`config.mk`:
```
export PLATFORM = asap7
export DESIGN_NAME = mem_arbiter2
export DESIGN_NICKNAME = d
export VERILOG_FILES = /design/src/rtl/mem_arbiter2.sv
export SDC_FILE = /design/constraint.sdc
export NUM_CORES = 1
export LEC_CHECK = 0
export ABC_AREA = 1
export BUFFER_PORTS_ARGS = -buffer_cell BUFx2_ASAP7_75t_R
export CAP_MARGIN = 25
export CELL_PAD_IN_SITES_DETAIL_PLACEMENT = 0
export CELL_PAD_IN_SITES_GLOBAL_PLACEMENT = 1
export CORE_ASPECT_RATIO = 2
export CORE_UTILIZATION = 36
export CORNER = TC
export CTS_CLUSTER_DIAMETER = 40
export DETAILED_ROUTE_END_ITERATION = 16
export GPL_ROUTABILITY_DRIVEN = 0
export PLACE_DENSITY = 0.84
export SLEW_MARGIN = 20
export SYNTH_ARGS = -nofsm -noshare
export SYNTH_HDL_FRONTEND = slang
export SYNTH_SLANG_ARGS = --single-unit
```
`constraint.sdc`:
```
# times in ps, capacitances in fF
create_clock -name clk -period 330 [get_ports clk]
set_input_delay 66 -clock clk [delete_from_list [all_inputs] [get_ports clk]]
set_output_delay 66 -clock clk [all_outputs]
set_load 5 [all_outputs]
```
`src/rtl/mem_arbiter2.sv`:
```
// Two-port arbiter in front of a single-port synchronous RAM. Grants are combinational;
// read data returns one cycle after the grant on the port that issued the read.
module mem_arbiter2 #(
  parameter int unsigned ADDR_W     = 12,
  parameter int unsigned DATA_W     = 32,
  parameter int unsigned FIXED_PRI  = 0,
  parameter int unsigned STARVE_MAX = 4
) (
  input  logic              clk,
  input  logic              resetb,
  input  logic              a_req,
  input  logic              a_rnw,
  input  logic [ADDR_W-1:0] a_addr,
  input  logic [DATA_W-1:0] a_wdata,
  output logic              a_gnt,
  output logic              a_rvalid,
  output logic [DATA_W-1:0] a_rdata,
  input  logic              b_req,
  input  logic              b_rnw,
  input  logic [ADDR_W-1:0] b_addr,
  input  logic [DATA_W-1:0] b_wdata,
  output logic              b_gnt,
  output logic              b_rvalid,
  output logic [DATA_W-1:0] b_rdata,
  output logic              ram_cs,
  output logic              ram_rnw,
  output logic [ADDR_W-1:0] ram_address,
  output logic [DATA_W-1:0] ram_din,
  input  logic [DATA_W-1:0] ram_dout
);

  localparam logic [3:0] StarveMax = 4'(STARVE_MAX);

  logic              last_b_q, last_b_d;
  logic [3:0]        starve_q, starve_d;
  logic [1:0]        rtag_q, rtag_d;
  logic [ADDR_W-1:0] addr_q, addr_d;
  logic [DATA_W-1:0] din_q, din_d;
  logic              b_win;

  always_comb begin
    a_gnt = 1'b0;
    b_gnt = 1'b0;
    b_win = 1'b0;
    if (resetb) begin
      if (a_req && b_req) begin
        if (FIXED_PRI != 0) b_win = (starve_q == StarveMax);
        else                b_win = !last_b_q;
        a_gnt = !b_win;
        b_gnt = b_win;
      end else begin
        a_gnt = a_req;
        b_gnt = b_req;
      end
    end
  end

  // Address and write data hold their last granted values when idle.
  always_comb begin
    ram_rnw = 1'b1;
    addr_d  = addr_q;
    din_d   = din_q;
    if (a_gnt) begin
      ram_rnw = a_rnw;
      addr_d  = a_addr;
      din_d   = a_wdata;
    end else if (b_gnt) begin
      ram_rnw = b_rnw;
      addr_d  = b_addr;
      din_d   = b_wdata;
    end
  end

  assign ram_cs      = a_gnt | b_gnt;
  assign ram_address = addr_d;
  assign ram_din     = din_d;

  always_comb begin
    last_b_d = last_b_q;
    if (a_gnt) last_b_d = 1'b0;
    if (b_gnt) last_b_d = 1'b1;
    starve_d = starve_q;
    if (!b_req || b_gnt)          starve_d = 4'd0;
    else if (starve_q >= StarveMax) starve_d = StarveMax;
    else                          starve_d = starve_q + 4'd1;
    rtag_d = {b_gnt & b_rnw, a_gnt & a_rnw};
  end

  // Gating with resetb keeps a read issued just before reset from surfacing.
  assign a_rvalid = rtag_q[0] & resetb;
  assign b_rvalid = rtag_q[1] & resetb;
  assign a_rdata  = ram_dout;
  assign b_rdata  = ram_dout;

  always_ff @(posedge clk) begin
    if (!resetb) begin
      last_b_q <= 1'b1;
      starve_q <= 4'd0;
      rtag_q   <= 2'b00;
      addr_q   <= '0;
      din_q    <= '0;
    end else begin
      last_b_q <= last_b_d;
      starve_q <= starve_d;
      rtag_q   <= rtag_d;
      addr_q   <= addr_d;
      din_q    <= din_d;
    end
  end

endmodule

```
Yosys cells after proc, flatten, opt, wreduce, memory -nomap -nowiden. Index checks and enable logic that the tools add are counted.

Register bits after elaboration: 47. Latch bits: 0. Memory bits (writable): 0. Bits in read-only memories: 0. Input bits: 126. Output and inout port bits: 114. Memories: 0.

Add/subtract/negate cells: 0. Multipliers: 0. Divide/modulo/power cells: 0. $lt $le $gt $ge: 0. Equality and inequality tests: 0. Shift operators: 0. Multiplexer cells: 10. Bitwise logic cells: 6. Reduce and logical (&&, ||, !) cells: 3.

Operator list (count): 2-to-1 mux 32 bit (2); 2-to-1 mux 12 bit (2); 2-to-1 mux 1 bit (6); AND 1 bit (4); OR reduction 2 bit (1); logical AND 1 bit (1); zero test 1 bit (1); inverter 1 bit (1); bitwise OR 1 bit (1).

Depth between registers and ports, before layout. Gate-level depths: netlist of run 1.

Depth in word-level cells: 5. Depth in mapped cells: 6. Mapped depth without buffers: 5.

Least setup slack after synthesis of run 1. OpenSTA, ideal clock, no wires.

Path kind: register to output. Start point: register last_b_q. End point: output port ram_address[10]. Arrival time: 213.2 ps. Data required time: 264.0 ps. Path slack: 50.8 ps. Cell stages (with the launch flop): 7. Buffers on the path: 1. Cells stage by stage: DFFHQNx1 INVx2 NAND2x2 BUFx3 AOI21x1 OAI21x1 NAND2x1.

Word-level cells in the longest chain between the ends: 5. Elaborated cells on any way between the ends: 7.

RTL lines: start, declared (line 34) `logic last_b_q, last_b_d;`; start signal, assigned (line 103) `last_b_q <= last_b_d;`; zero test 1 bit (line 48) `else b_win = !last_b_q;`; 2-to-1 mux 1 bit (line 46) `if (a_req && b_req) begin`; 2-to-1 mux 1 bit (line 45) `if (resetb) begin`; 2-to-1 mux 12 bit (line 67) `end else if (b_gnt) begin`; 2-to-1 mux 12 bit * (line 63) `if (a_gnt) begin`; end, declared (line 27) `output logic [ADDR_W-1:0] ram_address,`.

Every way passes the cells marked *; elsewhere a longest branch is shown, timed or not.

Worst setup path after layout of run 1.
Start point: register last_b_q. End point: output port ram_din[15].

Word-level cells in the longest chain between the ends: 5. Elaborated cells on any way between the ends: 7.

RTL lines: zero test 1 bit (line 48); 2-to-1 mux 1 bit (line 46); 2-to-1 mux 1 bit (line 45); 2-to-1 mux 32 bit (line 67); 2-to-1 mux 32 bit * (line 63); end, declared (line 28) `output logic [DATA_W-1:0] ram_din,`.

Marked as above.

==> implementation parameters, run 1 <==
Parameter                              Value

Status
  Run status    finished, violations left
  Violations in the final reports    setup timing

Timing
  Minimum setup slack in the final design    -21.9 ps
  WHS    around 25 ps
  Upper clock frequency limit    approximately 2.8 GHz
  Endpoints failing setup    45
  Fin. max-slew vios    0
  Period Utilization, post-route    1.07
  RSZ-0062 raised after global routing    yes
  Setup skew after layout    3.88 ps
  Final hold violation count    0
  Minimum period implied by the final worst setup slack    approximately 350 ps
  Worst slew pin tran    just under 100 ps
  Relative slew margins    0.692

Pwr
  Max rail drop VDD    roughly 0.0020 V
  Combinational cell fraction of total power    0.463
  Power density over cell area    between 6000 and 7000 mW/mm²
  Switching power as a share of total power    0.377
  Internal power contribution    ~0.33 mW
  Sw Pwr    slightly below 0.2 mW
  Share of power burned in the clock network    0.181
  Sequential share of power    0.357
  Static power due to leakage    roughly 73 nW

Routing
  Post-route ant nets    0
  M2 layer wirelength in the final routing    414 µm
  Via density    5.64
  First-pass iteration count of the detailed router    4
  Total routed wirelength    approximately 1300 µm
  Via count    roughly 4.3k
  1st-iter DRT viols    53
  Routed length on M3    714 µm
  M4 routed WL    99 µm
  DRC    0
  Average wire length per cell after detail routing    1.76 µm

Critical path
  Worst stage delay on the critical path    about 57 ps
  Setup CP Type    reg2out
  Critical path endpoint category    output pin
  Sequence of cells on the critical path    BUFx3, AOI21x1, INVx3, BUFx12f, OAI21x1, NAND2x1, BUFx3
  Arrival time at the worst endpoint    ~290 ps
  Critical Path RT    between 200 and 300 ps
  Most common cell on crit path    BUFx3_ASAP7_75t_R
  Largest driver fanout on the critical path    11
  Highest-delay cell along the critical path    DFFHQNx1_ASAP7_75t_R
  CP Launch Type    flop

Placed design
  Count of input and output buffers    about 140
  DP HPWL    1050 µm
  Placed cell count    around 720

Clocking
  Root Driver    BUFx4_ASAP7_75t_R
  Number of buffers between clock root and the deepest sink    2
  CTS tree    done
  Cts hold-fix bufs    0
  Source-to-sink clock delay at the later pin of the worst-skew pair    between 50 and 60 ps
  Sink count of the clock tree    47
  Clock transition at path regs    roughly 27 ps
  TritonCTS Buffers    5
  H-tree Lvls    2

Synthesis
  Most instantiated flip-flop cell in the synthesis netlist    DFFHQNx1_ASAP7_75t_R
  Post-synth top area cell    DFFHQNx1_ASAP7_75t_R
  Sequential area share after synthesis    0.221
  Post-Synthesis Cell Area    between 60 and 70 µm²
  Top-area cell type share of the netlist area    0.221
  Synth top cells by count    AOI21x1_ASAP7_75t_R (89), NAND2x1_ASAP7_75t_R (89), BUFx2_ASAP7_75t_R (73)
  Avg Synthesized Cell Area    approximately 0.13 µm²
  Yosys Warn Count    1
  FFs w/ async S/R, synth    0
  Number of synthesized register bits    between 40 and 50
  Unique cell type count in the Yosys netlist    27
  Post-Synthesis Cells    469
  Syn Nets    595
  Top area cells in the synthesized netlist    DFFHQNx1_ASAP7_75t_R (22%), NOR3x2_ASAP7_75t_R (18%), AOI21x1_ASAP7_75t_R (17%)

Floorplan
  Die span in x    11.3 µm
  Core Area    170 µm²
  Initial cell density of the core    0.366
  Die Height    between 20 and 25 µm
  Total Die Area    232 µm²
  Boundary Pins    240
  Core Rows    just under 70

Worst hold path
  Worst hold path class    in2reg

Finish
  Final standard cell count with taps included and fillers excluded    760
  Final antenna diode count    0
  Area of all sequential standard cells    around 14 µm²
  Area of combinational cells with multiple inputs    between 30 and 40 µm²
  Synthesis-to-finish area growth    30.7%
  Share of cells above drive strength 1    0.486
  Count of filler cells inserted in the layout    approximately 870
  Final-stage net count    approximately 750

Global route
  Largest net degree at the start of global routing    27
  Overall global routing resource usage    0.0726
  Number of global-route vias before repair    between 4k and 5k
  Wire length of the first global-routing pass    between 2000 and 2500 µm
  GRT Residual Overflow    0

Flow run
  Number of maximum-capacitance violations    0
==> layout make-up <==
cell class,instances,share of cell area
multi-input combinational,278,0.460
inverter,49,0.0280
tap,136,0.0489
clock buffer,8,0.0101
sequential,47,0.169
timing repair buffer,242,0.284
==> timing repair <==
item / in CTS / in global routing
setup endpoints to repair: 46 / 46
setup buffers: 14 / 10
pin swaps: 15 / 21
resized for setup: 58 / 26
gates cloned: 5 / 1
==> metal layers <==
layer	track usage	vias up
M6	0.000575	0
M2	0.131	2172
M4	0.0196	172
M3	0.159	222
M7	0	-
M5	0.0399	5
M1	-	1716
==> per-stage QoR <==
step           worst slack, ps  total power [mW]  instance area [µm²]  TNS (ps)  utilization
2_1_floorplan             50.8             0.381                 62.1         0            -
3_3_place_gp            -0.404             0.406                 74.4     -1.04        0.439
3_5_place_dp             -5.67             0.407                 74.4     -47.5        0.439
4_1_cts                  -23.2             0.519                 79.1      -840        0.467
5_1_grt                  -34.5             0.542                 81.2     -1308        0.479
6_report                 -21.9             0.524                 81.2      -766        0.479
==> logic make-up after synthesis <==
kind of cell           synth area share
buffers and inverters             0.186
flip-flops                        0.221
AO/OA/AOI/OAI                     0.254
AND/OR/NAND/NOR                   0.339
==> power groups by stage <==
stage	clock [mW]	combinational (mW)	sequential, mW
2_1_floorplan	0	0.188	0.194
3_3_place_gp	0	0.212	0.194
3_5_place_dp	0	0.213	0.194
4_1_cts	0.0974	0.235	0.187
5_1_grt	0.102	0.253	0.187
6_report	0.0947	0.242	0.187
==> registers in the layout, indices dropped and copies added (netlist names) <==
name      flops
rtag_q        2
addr_q       12
last_b_q      1
din_q        32
==> critical path, delay by kind of cell (launching register included) <==
kind	cells	cell delay [ps]
compound gates	2	44
flops	1	57
simple gates	1	11
buf+inv	4	103
==> layout by cell type, fill, tap and decap left out <==
master                  n
AND2x2_ASAP7_75t_R      1
AND3x1_ASAP7_75t_R      1
AO21x1_ASAP7_75t_R      1
AO221x1_ASAP7_75t_R     1
AOI21x1_ASAP7_75t_R    89
BUFx10_ASAP7_75t_R      1
BUFx12f_ASAP7_75t_R    12
BUFx16f_ASAP7_75t_R     1
BUFx2_ASAP7_75t_R      99
BUFx24_ASAP7_75t_R      1
BUFx3_ASAP7_75t_R     120
BUFx4_ASAP7_75t_R       5
BUFx4f_ASAP7_75t_R      3
BUFx6f_ASAP7_75t_R      7
BUFx8_ASAP7_75t_R       1
DFFHQNx1_ASAP7_75t_R   47
INVx1_ASAP7_75t_R      44
INVx2_ASAP7_75t_R       2
INVx3_ASAP7_75t_R       2
INVx4_ASAP7_75t_R       1
NAND2x1_ASAP7_75t_R    89
NAND2x2_ASAP7_75t_R     3
NOR2x1_ASAP7_75t_R      3
NOR2x2_ASAP7_75t_R      1
NOR3x1_ASAP7_75t_R      1
NOR3x2_ASAP7_75t_R     43
OAI21x1_ASAP7_75t_R    44
OR3x1_ASAP7_75t_R       1
==> worst paths after layout <==
check                 start          end  slack [ps]  depth (start not counted)
setup / recovery   last_b_q  ram_din[15]         -22                          7
hold / removal        b_rnw    rtag_q[1]          25                          2
setup reg to reg   last_b_q    din_q[21]          79                          8
hold reg to reg   din_q[24]    din_q[24]          70                          3
Power figures use the tool's default switching activity.
==> run 2, diff against run 1 <==
PLACE_DENSITY = unset   (was 0.84)
PLACE_DENSITY_LB_ADDON = 0.1   (was unset)
==> run 2 against run 1 <==
Net effect: power grew 0.41%; setup slack lost 5.5 ps; the run still ends with setup timing unresolved; non-clock buffer count shrank 28; register-to-register slack gained 2 ps; critical path depth grew 1; clock power grew 2.9%; worst hold slack lost 2.2 ps; utilization shrank 0.62 points; global-route usage grew 0.13 points.
==> implementation parameters, run 2 (synthesis gave the netlist of run 1 again) <==
Parameter                              Value

Timing
  RSZ-0062 raised after global routing    yes
  Final hold violation count    0
  Endpoints failing setup    45
  Period Utilization, post-route    1.08
  Fin. max-slew vios    0
  Worst slew pin tran    125 ps
  Minimum period implied by the final worst setup slack    between 300 and 400 ps
  Relative slew margins    0.610
  Upper clock frequency limit    about 2.8 GHz
  Setup skew after layout    approximately 3.5 ps
  Minimum setup slack in the final design    -27.4 ps

Flow run
  Number of maximum-capacitance violations    0

Clocking
  CTS tree    done
  Source-to-sink clock delay at the later pin of the worst-skew pair    58 ps
  Clock transition at path regs    roughly 28 ps
  Cts hold-fix bufs    0
  H-tree Lvls    2
  Number of buffers between clock root and the deepest sink    2
  TritonCTS Buffers    5
  Root Driver    BUFx4_ASAP7_75t_R
  Sink count of the clock tree    47

Floorplan
  Die span in x    around 11 µm
  Core Area    between 150 and 200 µm²
  Boundary Pins    between 200 and 250
  Core Rows    between 60 and 70
  Die Height    ~20 µm
  Total Die Area    232 µm²
  Initial cell density of the core    0.366

Finish
  Final standard cell count with taps included and fillers excluded    732
  Most flop-heavy register    din_q
  Synthesis-to-finish area growth    29.0%
  Final antenna diode count    0
  Max FFs per register    32
  Most common library cell in the layout ignoring fill and taps    BUFx2_ASAP7_75t_R
  Share of cells above drive strength 1    0.466
  Top Registers    din_q (32), addr_q (12), rtag_q (2)
  Final-stage net count    721
  Commonest non-fill, non-tap cells in the layout    BUFx2_ASAP7_75t_R (101), AOI21x1_ASAP7_75t_R (89), BUFx3_ASAP7_75t_R (87)

Critical path
  CP Launch Type    flop
  Count of cells along the worst register-to-register path    9
  Setup CP Type    reg2out
  Critical Path RT    264 ps
  Arrival time at the worst endpoint    approximately 300 ps
  Largest driver fanout on the critical path    8
  Critical path endpoint category    output pin
  Register-to-register setup slack    between 80 and 90 ps
  Worst setup path endpoint    ram_address[10]
  Critical path origin    last_b_q
  Origin of the critical flop-to-flop path    last_b_q
  Crit Reg-Reg Endpoint    din_q[15]

Routing
  Post-route ant nets    0
  Average wire length per cell after detail routing    between 1.5 and 2 µm
  First-pass iteration count of the detailed router    2
  Via density    5.75
  Via count    roughly 4.2k
  DRC    0
  1st-iter DRT viols    between 40 and 50
  Total routed wirelength    ~1400 µm

Placed design
  Placed cell count    ~700
  DP HPWL    between 900 and 1000 µm
  Count of input and output buffers    ~140

Global route
  Largest net degree at the start of global routing    46
  Busiest grt layer    M3
  GRT Residual Overflow    0
  Wire length of the first global-routing pass    around 2200 µm
  GR Layer Usage M3    0.155
  Global-route M4 utilization    0.0216
  M2 routing resource usage after global routing    0.146
  Number of global-route vias before repair    roughly 4.4k
  Overall global routing resource usage    0.0739

Pwr
  Sw Pwr    roughly 0.2 mW
  Share of power burned in the clock network    0.185
  Static power due to leakage    70.9 nW
  Max rail drop VDD    around 0.002 V
  Combinational cell fraction of total power    0.460
  Switching power as a share of total power    0.380
  Power density over cell area    ~6600 mW/mm²
  Overall power of the completed layout    about 0.53 mW
  Sequential share of power    0.355
  Internal power contribution    0.326 mW

Worst hold path
  Worst hold path class    in2reg

Status
  Violations in the final reports    setup timing
  Run status    finished, violations left
[run 2: cell types whose count changed in the layout (fill, tap and decap cells not counted), sizes merged]
| cell | delta |
|---|---|
| BUF | -28 |
[run 2: per-layer routing]
metal,up-vias,wire length (µm),share of wire
M5,35,94,0.068
M6,0,5,0.0036
M4,144,99,0.071
M1,1659,-,-
M3,198,719,0.52
M7,-,0,0
M2,2170,472,0.34
[run 2: final cells by class]
type | instances | area (µm²)
Tap cell | 136 | 3.97
Clock buffer | 8 | 0.816
Sequential cell | 47 | 13.7
Multi-Input combinational cell | 278 | 37.6
Inverter | 49 | 2.33
Fill cell | 926 | 89.4
Timing Repair Buffer | 214 | 21.7
[run 2: repair_timing]
item	4_1_cts	5_1_grt
gates resized for setup	72	17
setup buffers	6	15
gates cloned	5	1
pin swaps	10	14
setup endpoints to repair	45	46
[run 2: metrics by stage]
stage / hold WS, ps / instance area, µm² / utilization / setup TNS [ps] / setup WS (ps)
after floorplan: 69.3 / 62.1 / - / 0 / 50.8
after global placement: 71.0 / 73.2 / 0.432 / 0 / 2.03
after detailed placement: 72.2 / 73.2 / 0.432 / 0 / 1.53
after CTS: 21.5 / 77.5 / 0.457 / -784 / -21.9
after global routing: 20.6 / 80.1 / 0.473 / -1351 / -36.2
final: 22.9 / 80.1 / 0.473 / -882 / -27.4
[run 2: worst min path at each step]
stage,start,endpoint,slack (ps),cells past startpoint
3_5_place_dp,addr_q[11],addr_q[11],72,3
5_1_grt,b_rnw,rtag_q[1],21,2
2_1_floorplan,b_rnw,rtag_q[1],69,1
4_1_cts,b_rnw,rtag_q[1],21,2
3_3_place_gp,addr_q[10],addr_q[10],71,3
6_report,b_rnw,rtag_q[1],23,2
[run 2: critical path: stages, from the launching register on]
cell and delay (ps):
DFFHQNx1_ASAP7_75t_R 58, BUFx3_ASAP7_75t_R 26, NOR2x2_ASAP7_75t_R 13, BUFx6f_ASAP7_75t_R 24, BUFx24_ASAP7_75t_R 30, NOR3x2_ASAP7_75t_R 13
OAI21x1_ASAP7_75t_R 20, NAND2x1_ASAP7_75t_R 16, BUFx3_ASAP7_75t_R 27
[run 2: power by group through the flow]
| stage | Clock [mW] | Sequential, mW | Combinational (mW) |
|---|---|---|---|
| floorplan | 0 | 0.194 | 0.188 |
| global placement | 0 | 0.194 | 0.211 |
| detailed placement | 0 | 0.194 | 0.211 |
| CTS | 0.100 | 0.187 | 0.233 |
| global route | 0.105 | 0.187 | 0.253 |
| finish | 0.0974 | 0.187 | 0.242 |
